$ cat src/rtl/inst_prefetch_queue.sv
// Instruction prefetch queue: credit-limited sequential fetch, DEPTH-entry {instr, pc, err} buffer,
// flush/refetch on redirect, fetch stop on halt sentinel or access error. Optional macro IFQ_BYPASS_EN.
module inst_prefetch_queue #(
  parameter int unsigned DEPTH    = 4,
  parameter logic [63:0] RESET_PC = 64'h0
) (
  input  logic        clock,
  input  logic        reset,
  output logic        imem_req_valid,
  output logic [63:0] imem_req_addr,
  input  logic        imem_req_ready,
  input  logic        imem_rsp_valid,
  input  logic [31:0] imem_rsp_data,
  input  logic        imem_rsp_err,
  input  logic        redirect_valid,
  input  logic [63:0] redirect_pc,
  input  logic        deq_ready,
  output logic        deq_valid,
  output logic [31:0] deq_instr,
  output logic [63:0] deq_pc,
  output logic        deq_err,
  output logic        halted
);
  localparam int unsigned PW = (DEPTH > 1) ? $clog2(DEPTH) : 1;
  localparam int unsigned CW = PW + 1;

  typedef enum logic {RUN = 1'b0, HALT = 1'b1} state_t;
  state_t r_state, w_state_nxt;

  logic [63:0]      r_fetch_pc;
  logic [CW-1:0]    r_count, r_outstanding, r_discard;
  logic [PW-1:0]    r_rd_ptr, r_wr_ptr, r_tag_rd, r_tag_wr;
  logic [31:0]      r_q_instr [DEPTH];
  logic [63:0]      r_q_pc    [DEPTH];
  logic [DEPTH-1:0] r_q_err;
  logic [63:0]      r_tag_pc  [DEPTH];

  logic [CW:0]   w_inuse;
  logic [CW-1:0] w_out_after_rsp;
  logic [63:0]   w_rsp_pc;
  logic          w_req_valid, w_req_fire, w_rsp_keep, w_stop;
  logic          w_bypass, w_head_valid, w_enq, w_deq;

  // Credits: queued entries plus in-flight requests never exceed DEPTH, so the buffer cannot overflow.
  assign w_inuse         = {1'b0, r_count} + {1'b0, r_outstanding};
  assign w_req_valid     = !reset && (r_state == RUN) && !redirect_valid && (w_inuse < (CW+1)'(DEPTH));
  assign w_req_fire      = w_req_valid && imem_req_ready;
  assign w_rsp_keep      = imem_rsp_valid && !redirect_valid && (r_discard == '0);
  assign w_rsp_pc        = r_tag_pc[r_tag_rd];
  assign w_stop          = w_rsp_keep && ((imem_rsp_data == 32'hFFFF_FFFF) || imem_rsp_err);
  assign w_out_after_rsp = r_outstanding - CW'(imem_rsp_valid);

  assign imem_req_valid = w_req_valid;
  assign imem_req_addr  = r_fetch_pc;
  assign deq_valid      = !reset && w_head_valid;
  assign halted         = !reset && (r_state == HALT);

`ifdef IFQ_BYPASS_EN
  assign w_bypass     = w_rsp_keep && (r_count == '0);
  assign w_head_valid = (r_count != '0) || w_bypass;
  assign deq_instr    = !deq_valid ? '0 : (w_bypass ? imem_rsp_data : r_q_instr[r_rd_ptr]);
  assign deq_pc       = !deq_valid ? '0 : (w_bypass ? w_rsp_pc : r_q_pc[r_rd_ptr]);
  assign deq_err      = deq_valid && (w_bypass ? imem_rsp_err : r_q_err[r_rd_ptr]);
`else
  assign w_bypass     = 1'b0;
  assign w_head_valid = (r_count != '0);
  assign deq_instr    = deq_valid ? r_q_instr[r_rd_ptr] : '0;
  assign deq_pc       = deq_valid ? r_q_pc[r_rd_ptr] : '0;
  assign deq_err      = deq_valid && r_q_err[r_rd_ptr];
`endif

  // A bypassed response that is consumed immediately is never written.
  assign w_enq = w_rsp_keep && !(w_bypass && deq_ready);
  assign w_deq = (r_count != '0) && deq_ready && !redirect_valid;

  always_comb begin
    w_state_nxt = r_state;
    if (redirect_valid) begin
      w_state_nxt = RUN;
    end else if (w_stop) begin
      w_state_nxt = HALT;
    end
  end

  always_ff @(posedge clock) begin
    if (reset) begin
      r_state       <= RUN;
      r_fetch_pc    <= RESET_PC;
      r_count       <= '0;
      r_outstanding <= '0;
      r_discard     <= '0;
      r_rd_ptr      <= '0;
      r_wr_ptr      <= '0;
      r_tag_rd      <= '0;
      r_tag_wr      <= '0;
    end else begin
      r_state <= w_state_nxt;
      // The PC tag FIFO tracks every request, including ones whose responses get discarded.
      if (w_req_fire)     r_tag_wr <= r_tag_wr + PW'(1);
      if (imem_rsp_valid) r_tag_rd <= r_tag_rd + PW'(1);
      if (redirect_valid) begin
        r_fetch_pc    <= redirect_pc & ~64'h3;
        r_count       <= '0;
        r_rd_ptr      <= '0;
        r_wr_ptr      <= '0;
        r_outstanding <= w_out_after_rsp;
        r_discard     <= w_out_after_rsp;
      end else begin
        if (w_req_fire) r_fetch_pc <= r_fetch_pc + 64'd4;
        r_outstanding <= w_out_after_rsp + CW'(w_req_fire);
        if (imem_rsp_valid && (r_discard != '0)) r_discard <= r_discard - CW'(1);
        if (w_enq) r_wr_ptr <= r_wr_ptr + PW'(1);
        if (w_deq) r_rd_ptr <= r_rd_ptr + PW'(1);
        r_count <= r_count + CW'(w_enq) - CW'(w_deq);
      end
    end
  end

  always_ff @(posedge clock) begin
    if (w_req_fire) r_tag_pc[r_tag_wr] <= r_fetch_pc;
    if (w_enq) begin
      r_q_instr[r_wr_ptr] <= imem_rsp_data;
      r_q_pc[r_wr_ptr]    <= w_rsp_pc;
      r_q_err[r_wr_ptr]   <= imem_rsp_err;
    end
  end
endmodule

$ cat config.mk
export PLATFORM = asap7
export DESIGN_NAME = inst_prefetch_queue
export DESIGN_NICKNAME = d
export VERILOG_FILES = /design/src/rtl/inst_prefetch_queue.sv
export SDC_FILE = /design/constraint.sdc
export NUM_CORES = 1
export LEC_CHECK = 0
export ABC_AREA = 0
export BUFFER_PORTS_ARGS = -buffer_cell BUFx4_ASAP7_75t_R
export CORE_MARGIN = 1.5
export CORE_UTILIZATION = 55
export CORNER = TC
export DETAILED_ROUTE_END_ITERATION = 12
export GPL_TIMING_DRIVEN = 0
export PLACE_DENSITY = 0.78
export SETUP_SLACK_MARGIN = 5.0
export SYNTH_ARGS = -nofsm -noshare
export SYNTH_HDL_FRONTEND = slang
export SYNTH_SLANG_ARGS = --single-unit
$ cat constraint.sdc
# times in ps, capacitances in fF
create_clock -name clock -period 310 [get_ports clock]
set_input_delay 15.5 -clock clock [delete_from_list [all_inputs] [get_ports clock]]
set_output_delay 15.5 -clock clock [all_outputs]
set_load 1 [all_outputs]
==> results of run 1 <==
## registers in the layout (all words and copies together) (netlist names), named ones only
signal / count
r_q_pc: 248
r_tag_pc: 248
r_q_instr: 128
imem_req_addr: 62
r_q_err: 4
r_count: 3
r_discard: 3
r_outstanding: 3
r_rd_ptr: 2
r_tag_rd: 2
r_tag_wr: 2
r_wr_ptr: 2
r_state: 1
## stage by stage
step	util (%)	TNS (ps)
final	68.5	-11331
after global routing	68.5	-14176
after CTS	65.6	-18690
after detailed placement	60.0	-21660
after global placement	60.0	-21317
after floorplan	-	-770
## final cells by class
cell class              instances  area share, %
plain buffers                 337           6.59
clock buffers                  62           2.55
clock inverters                 7          0.141
inverters                     399           2.88
multi-input cells            2503           40.8
flip-flops and latches        712           34.1
well taps                     276           1.32
tie cells                       4         0.0287
repair buffers                722           11.5
## cell usage in the layout (no fill, tap or decap), drive strengths merged
| cell type | instances |
|---|---|
| BUF | 1121 |
| DFFHQN | 712 |
| OA21 | 648 |
| NAND2 | 646 |
| INV | 405 |
| AO21 | 347 |
| OA211 | 262 |
| NOR2 | 168 |
| OR2 | 80 |
| AND3 | 58 |
| AND2 | 57 |
| OR3 | 49 |
| OR4 | 40 |
| AO32 | 34 |
| AO22 | 19 |
| AOI21 | 17 |
| OAI21 | 15 |
| XNOR2 | 15 |
| OR5 | 13 |
| AND4 | 10 |
| NOR3 | 6 |
| AND5 | 5 |
| AO221 | 4 |
| AOI211 | 4 |
| TIELO | 4 |
| XOR2 | 3 |
| OA31 | 1 |
| AO222 | 1 |
| FA | 1 |
| CKINVDC | 1 |
## final timing paths
path	endpoint	slack [ps]	cells after the start
worst max-delay path	imem_req_addr[60]	-52	9
worst min-delay path	r_q_instr[0][26]	4	5
worst min register to register	r_tag_pc[3][16]	65	2
worst max register to register	imem_req_addr[60]	-52	9
## worst max-delay path: cells and delay by family (launching register included)
kind / cells / cell delay [ps]
simple gates: 5 / 192
compound gates: 1 / 26
flops: 1 / 50
buf+inv: 3 / 70
## what timing repair did
action | CTS | global route
hold buffers | 317 | 2
pin swaps | 50 | 69
endpoints found under the setup margin | 787 | 787
gates resized for setup | 253 | 367
endpoints found under the hold margin | 207 | 2
setup buffers | 24 | 86
gates cloned | 9 | 29
## power breakdown
group	switching (mW)	total, mW	internal, mW
Combinational	0.952	2.38	1.43
Sequential	0.411	4.12	3.71
Clock	0.967	2.01	1.05
## per-layer routing
metal / wire [microns] / global-route usage [%]
M2: 4620 / 31.7
M3: 6670 / 29.3
M4: 1680 / 3.37
M5: 357 / 2.25
M6: 0 / 0
M7: 3 / 0.0257
## cells by family after synthesis
logic type      Yosys count  synth area share, %
other cells               1              0.00887
compound gates         1352                 28.2
xor+xnor                 18                0.588
flops                   712                 42.1
fa+ha+maj                 1               0.0414
buf+inv                 739                 8.69
simple gates           1131                 20.4
==> impl_metrics.json, run 1 <==
{
  "worst-endpoint-required_ps": 392,
  "netlist.area_leader.share_pct": 42.1,
  "synth_warnings": 1,
  "design_power_total_mw": 8.51,
  "r2r-start": "imem_req_addr[12]",
  "hold_start": "imem_rsp_data[26]",
  "fin_skew_ps": 14.0,
  "grt_first_pass_wirelength_microns": 19000,
  "pwr_density_cell_nw_per_um2": 14000,
  "synth.most_common_cell": "DFFHQNx1",
  "grt_max_degree": 25,
  "grt_overflow_total": 0,
  "yosys-top-cells-count": "DFFHQNx1, OA21x2, NAND2x1",
  "period_share_pct": 117,
  "maxSlewHeadroom_pct": 73.1,
  "coreArea_sq_um": 889,
  "multi_input_area_sq_um": 249,
  "htreeDepth": 2,
  "rows": 110,
  "slowest_stage": "DFFHQNx1",
  "grt_use_total_pct": 13.8,
  "worstMarginPinSlew_ps": 86.0,
  "yosysSeqAreaShare_pct": 42.1,
  "violations": "setup timing",
  "rsz0062_at_grt": "true",
  "diodes": 0,
  "area_growth_syn_to_layout_pct": 23.4,
  "ys_types": 36,
  "hold_path.class": "input pin to register",
  "min_period_ps": 362,
  "ys.flop_type": "DFFHQNx1",
  "crit_arrival_ps": 443,
  "fmaxAchievable_mhz": 2760,
  "syn_inst": 3954,
  "ir_worst_vdd_mv": 5.93,
  "cp_max_fo": 7,
  "antenna_left": 0,
  "clk-insertion-delay-late_ps": 102,
  "seq_area_sq_um": 208,
  "path_class": "register to register",
  "cp_cell_sequence": "BUFx3, OR5x1, BUFx6f, OR3x2, OR3x2, BUFx6f, OR4x1, NAND2x1, AO32x1",
  "hpwl_microns": 9250,
  "synthesis.area_sq_um": 493,
  "dp_cells": 4489,
  "nFillCells": 4176,
  "postSynthAreaPerCell_sq_um": 0.125,
  "max_stage_delay_ps": 50,
  "ys_top_cells_by_area": "DFFHQNx1, OA21x2, NAND2x1",
  "wl_per_cell_microns": 2.65,
  "drc": 0,
  "cts.clk_slew.worst_paths_ps": 23,
  "numPortBuffers": 256,
  "cts_buffers": 39,
  "nNetsFinal": 4822,
  "avgViaCountPerCell": 7.76,
  "firstDrtPassIters": 4,
  "dpl-instance-area_sq_um": 533,
  "final_cells": 5022,
  "endpoint_kind": "register",
  "die_x_microns": 32.9,
  "crit_start": "imem_req_addr[12]",
  "start_util_pct": 55.5,
  "hold_ws_ps": 4.45,
  "p_leak_nw": 682,
  "slew_violations": 0,
  "wl_microns": 13300,
  "synth_seq_cells": 712,
  "setup_violations": 412,
  "pin_count": 267,
  "drt_iter0_markers": 861,
  "hold_violations": 0,
  "numClockSinks": 712,
  "fin_area_sq_um": 609,
  "vias": 39000,
  "synthArstFlopShare_pct": 0,
  "clockBufferDepth": 3,
  "grt_pass1_vias": 33600,
  "outcome": "finished, violations left",
  "drive_above_1_share_pct": 48.6,
  "synth_top_area_cell": "DFFHQNx1",
  "preCtsSetupSlack_ps": -64.5,
  "die_y_microns": 32.9,
  "place.gp.congestion": 0.599,
  "drv_cap": 0,
  "dieArea_sq_um": 1090,
  "cts-root-buf": "BUFx8",
  "worst_slack_ps": -51.8,
  "cts_tree": "done",
  "startpoint_type": "register"
}
Power figures use the tool's default switching activity.
==> run 2: changes to the inputs <==
ABC_AREA = 1   (was 0)
==> run 2 against run 1 <==
Core utilization shrank 0.14 points. The run still ends with setup timing unresolved. Largest cell class unchanged. Largest power group unchanged. Global-route usage is 0.55 points lower. Die area is 1.1% lower. Register-to-register slack better by 24 ps. Worst setup slack better by 15 ps. Critical path depth fell by 1. Count of clock-buffer cells in the layout did not move.
==> impl_metrics.json, run 2 <==
{
  "outcome": "finished, violations left",
  "violations": "setup timing",
  "endpoint_kind": "output pin",
  "grt_use_total_pct": 13.2,
  "worst-endpoint-required_ps": 295,
  "area_growth_syn_to_layout_pct": 22.9,
  "drc": 0,
  "yosysSeqAreaShare_pct": 42.6,
  "grt_max_degree": 24,
  "crit_arrival_ps": 331,
  "ys_types": 31,
  "cts_buffers": 40,
  "avgViaCountPerCell": 7.71,
  "path_class": "register to output pin",
  "final_common_cell": "AO21x1",
  "dieArea_sq_um": 1070,
  "numPortBuffers": 258,
  "hpwl_microns": 8720,
  "maxSlewHeadroom_pct": 62.6,
  "netlist.area_leader.share_pct": 42.6,
  "slew_violations": 0,
  "die_y_microns": 32.8,
  "nFillCells": 4207,
  "layout_common_cells": "AO21x1, NOR2x1, DFFHQNx1",
  "synth.most_common_cell": "AO21x1",
  "vias": 37200,
  "rows": 109,
  "htreeDepth": 2,
  "ys.flop_type": "DFFHQNx1",
  "drive_above_1_share_pct": 26.1,
  "min_period_ps": 346,
  "seq_area_sq_um": 208,
  "r2r-start": "r_discard[0]",
  "grt_pass1_vias": 32700,
  "coreArea_sq_um": 876,
  "clockBufferDepth": 3,
  "cts-root-buf": "BUFx8",
  "fmaxAchievable_mhz": 2890,
  "postSynthAreaPerCell_sq_um": 0.130,
  "yosys-top-cells-count": "AO21x1, NOR2x1, DFFHQNx1",
  "worstMarginPinSlew_ps": 120,
  "drv_cap": 0,
  "synth_warnings": 1,
  "place.gp.congestion": 0.579,
  "dp_cells": 4282,
  "synth_top_area_cell": "DFFHQNx1",
  "ys_top_cells_by_area": "DFFHQNx1, AO21x1, NOR2x1",
  "ir_worst_vdd_mv": 7.19,
  "p_leak_nw": 612,
  "wl_microns": 12800,
  "pin_count": 267,
  "hold_start": "imem_rsp_data[14]",
  "startpoint_type": "register",
  "cts_tree": "done",
  "firstDrtPassIters": 4,
  "drt_iter0_markers": 692,
  "cts.clk_slew.worst_paths_ps": 17,
  "grt_overflow_total": 0,
  "setup_violations": 683,
  "fin_skew_ps": 11.7,
  "wl_per_cell_microns": 2.65,
  "hold_violations": 0,
  "pwr_density_cell_nw_per_um2": 13300,
  "hold_path.class": "input pin to register",
  "cp_max_fo": 9,
  "synth_seq_cells": 712,
  "reg_top3": "r_q_pc x248, r_tag_pc x248, r_q_instr x128",
  "synthArstFlopShare_pct": 0,
  "numClockSinks": 712,
  "period_share_pct": 112,
  "fin_util_pct": 68.4,
  "grt_first_pass_wirelength_microns": 18300,
  "multi_input_area_sq_um": 253,
  "die_x_microns": 32.8,
  "fin_setup_tns_ps": -10355,
  "antenna_left": 0,
  "worst_slack_ps": -36.4,
  "syn_inst": 3748,
  "clk-insertion-delay-late_ps": 99,
  "final_cells": 4827,
  "start_util_pct": 55.7,
  "nNetsFinal": 4633,
  "rsz0062_at_grt": "true",
  "diodes": 0,
  "synthesis.area_sq_um": 488
}
[run 2: cell count changes after synthesis, moves of 262 or more]
| cell | previous run | this run |
|---|---|---|
| AO21x1 | 347 | 1020 |
| AOI21x1 | 17 | 419 |
| INVx1 | 399 | 100 |
| NAND2x1 | 645 | 209 |
| NOR2x1 | 168 | 779 |
| OA211x2 | 262 | 0 |
| OA21x2 | 648 | 21 |
[run 2: repair_timing]
action,in CTS,in global routing
gates resized for setup,251,336
hold endpoints to repair,214,0
pin swaps,24,62
setup endpoints to repair,784,789
hold buffers,361,0
gates cloned,8,42
setup buffers,17,51
[run 2: path summary, 6_finish.rpt]
kind                                    endpoint  slack (ps)  depth (start not counted)
worst min register to register   r_tag_pc[3][15]          52                          1
worst max register to register     r_q_pc[2][62]         -28                         10
worst max-delay path                  deq_pc[28]         -36                          8
worst min-delay path            r_q_instr[2][14]           7                          5
[run 2: layout make-up]
type	instances	share of cell area, %
clock inverter	5	0.0682
multi-input combinational	2647	42.3
tap	273	1.33
timing repair buffer	736	11.8
buffer	284	6.41
tie	4	0.0292
clock buffer	62	2.58
sequential	712	34.7
inverter	104	0.818
[run 2: where the power goes]
group	switching, mW	internal, mW	total (mW)	leakage (nW)
registers	0.388	3.65	4.04	158
logic	0.869	1.05	1.92	430
clock network	0.949	1.03	1.98	24.1
total	2.21	5.74	7.94	612
[run 2: logic make-up (layout without fill, tap and decap cells)]
logic type | Yosys count | count (layout) | synth area share [%]
fa+ha+maj | 2 | 2 | 0.0688
compound gates | 1529 | 1529 | 30.8
flops | 712 | 712 | 42.6
simple gates | 1101 | 1102 | 20.3
other cells | 1 | 4 | 0.00897
xor+xnor | 14 | 14 | 0.461
buf+inv | 389 | 1191 | 5.79
[run 2: critical path, stage by stage (launching register included)]
cell      delay [ps]
DFFHQNx1          55
BUFx6f            26
INVx8             12
BUFx12f           21
BUFx12f           22
AO21x1            20
AO21x1            24
AOI21x1           22
BUFx4f            24
[run 2: through the flow]
step | setup WS, ps | area (sq um) | power [mW] | hold WS (ps)
floorplan | 8.28 | 488 | 5.58 | 22.4
global placement | -63.2 | 522 | 5.86 | 49.0
detailed placement | -59.9 | 522 | 5.88 | 49.1
CTS | -37.8 | 575 | 7.87 | 0.0849
global route | -49.5 | 599 | 8.13 | 1.71
finish | -36.4 | 599 | 7.94 | 6.64
[run 2: per-layer routing]
layer	wire (microns)	GRT usage (%)	up-vias
M7	1	0	-
M6	0	0	2
M5	424	2.30	2
M4	1530	2.52	330
M3	6360	27.7	2634
M2	4500	31.5	20100
M1	-	-	14100
==> run 3: changes to the inputs <==
GPL_TIMING_DRIVEN = not set   (was 0)
clock period = 300 ps   (was 310 ps; I/O delays follow)
==> run 3 against run 2 <==
Clock skew about the same. Sequential share of layout area shrank 1.6 points. Cell count increased by 0.54%. The run still ends with setup timing unresolved. Register-to-register slack lost 2 ps. Critical path type unchanged. Critical path depth is the same. Die area stayed put. Core utilization rose by 3.4 points. Sequential cell count did not move. Clock power increased by 5%.
==> impl_metrics.json, run 3 (synthesized netlist as in run 2, its figures left out) <==
{
  "outcome": "finished, violations left",
  "violations": "setup timing",
  "worst_slack_ps": -65.0,
  "startpoint_type": "register",
  "switching_share_pct": 28.4,
  "critPathTopFamily": "buffers and inverters",
  "hpwl_microns": 7540,
  "fin_skew_ps": 11.7,
  "cp_max_fo": 7,
  "grt_use_total_pct": 13.1,
  "cp_cell_sequence": "BUFx3, AND3x4, NOR2x2, INVx6, BUFx6f, BUFx12f, AOI21x1, BUFx4f",
  "rows": 109,
  "cts-root-buf": "BUFx8",
  "nNetsFinal": 4655,
  "die_y_microns": 32.8,
  "p_leak_nw": 675,
  "slowest_stage": "DFFHQNx1",
  "ir_worst_vdd_mv": 6.29,
  "nFillCells": 3696,
  "fmaxAchievable_mhz": 2740,
  "grt_max_degree": 63,
  "combPwrFrac_pct": 24.8,
  "dr_wl_m4_microns": 1750,
  "p_sw_mw": 2.39,
  "grt_pass1_vias": 33000,
  "setup_violations": 565,
  "intPower_mw": 6.00,
  "final_common_cell": "AO21x1",
  "worstMarginPinSlew_ps": 253,
  "numClockSinks": 712,
  "wl_microns": 13000,
  "die_x_microns": 32.8,
  "reg_top3": "r_q_pc x248, r_tag_pc x248, r_q_instr x128",
  "layout_common_cells": "AO21x1, DFFHQNx1, NOR2x1",
  "htreeDepth": 2,
  "m3_length_microns": 6520,
  "drv_cap": 0,
  "p_seq_share_pct": 50.4,
  "numPortBuffers": 260,
  "dieArea_sq_um": 1070,
  "grt_overflow_total": 0,
  "max_stage_delay_ps": 56,
  "pin_count": 267,
  "grt_first_pass_wirelength_microns": 18400,
  "cts_buffers": 39,
  "coreArea_sq_um": 876,
  "wl_per_cell_microns": 2.68,
  "clockBufferDepth": 3,
  "pwr_density_cell_nw_per_um2": 13400,
  "period_share_pct": 122,
  "worst-endpoint-required_ps": 285,
  "min_period_ps": 365,
  "diodes": 0,
  "rsz0062_at_grt": "true",
  "path_class": "register to output pin",
  "area_growth_syn_to_layout_pct": 28.9,
  "clk-insertion-delay-late_ps": 99,
  "antenna_left": 0,
  "slew_violations": 0,
  "place.gp.congestion": 0.582,
  "cts.clk_slew.worst_paths_ps": 18,
  "hold_path.class": "input pin to register",
  "fin_setup_tns_ps": -10605,
  "drc": 0,
  "fin_util_pct": 71.8,
  "drt_iter0_markers": 900,
  "hold_violations": 0,
  "crit_arrival_ps": 350,
  "firstDrtPassIters": 4,
  "m2Wirelength_microns": 4430,
  "crit_buf_inv": 5,
  "maxSlewHeadroom_pct": 20.8,
  "dp_cells": 4210,
  "avgViaCountPerCell": 7.79,
  "drive_above_1_share_pct": 32.1,
  "final_cells": 4853,
  "cts_tree": "done",
  "endpoint_kind": "output pin",
  "power.share.clock_pct": 24.7,
  "start_util_pct": 55.7,
  "vias": 37800
}
==> run 3: routing by layer <==
metal / global-route usage (%) / vias up
M7: 0 / -
M6: 0 / 0
M5: 1.96 / 2
M4: 3.11 / 254
M3: 27.4 / 2802
M2: 31.2 / 20600
M1: - / 14200
==> run 3: repair_timing <==
item / 4_1_cts / 5_1_grt
setup buffers: 37 / 53
setup endpoints to repair: 297 / 666
hold buffers: 387 / 6
gates resized for setup: 440 / 323
pin swaps: 37 / 62
hold endpoints to repair: 214 / 6
gates cloned: 55 / 54
==> run 3: layout make-up <==
type	count	area, sq um	share of cell area, %
multi-input cells	2647	268	42.6
well taps	273	7.96	1.27
tie cells	4	0.175	0.0278
flip-flops and latches	712	208	33.1
clock inverters	13	1.74	0.276
repair buffers	1037	123	19.5
inverters	104	5.25	0.835
clock buffers	57	14.8	2.36
repair inverters	6	0.642	0.102
==> run 3: path summary, 6_finish.rpt <==
kind | end | startpoint | depth (start not counted) | slack, ps
setup / recovery | deq_pc[2] | r_count[0] | 8 | -65
hold / removal | imem_req_addr[10] | redirect_pc[10] | 6 | 12
setup reg to reg | r_tag_pc[2][46] | r_count[0] | 11 | -30
hold reg to reg | r_tag_pc[3][42] | r_tag_pc[3][42] | 1 | 52
==> run 3: power groups by stage <==
| stage | Combinational [mW] | Clock [mW] | Sequential, mW |
|---|---|---|---|
| floorplan | 1.54 | 0 | 4.23 |
| global placement | 1.79 | 0 | 4.26 |
| detailed placement | 1.81 | 0 | 4.27 |
| CTS | 1.96 | 2.07 | 4.20 |
| global route | 2.17 | 2.15 | 4.26 |
| finish | 2.08 | 2.07 | 4.23 |
==> run 3: per-stage QoR <==
| stage | total power, mW | instance area [sq um] | hold slack [ps] | setup WS [ps] |
|---|---|---|---|---|
| after detailed placement | 6.08 | 525 | 47.4 | -5.16 |
| after global routing | 8.57 | 628 | 7.29 | -80.0 |
| after CTS | 8.23 | 599 | 3.65 | -63.1 |
| after floorplan | 5.77 | 488 | 21.9 | 2.23 |
| final | 8.39 | 628 | 12.1 | -65.0 |
| after global placement | 6.05 | 525 | 47.5 | -0.983 |
==> run 3: worst register-to-register path, stage by stage (launching register included) <==
cell,delay [ps]
DFFHQNx1,56
BUFx3,24
INVx2,8
NAND2x1,10
MAJx2,37
NAND3x2,29
OR3x2,38
BUFx6f,24
BUFx12f,19
BUFx12f,32
NOR2x2,14
AOI21x1,19
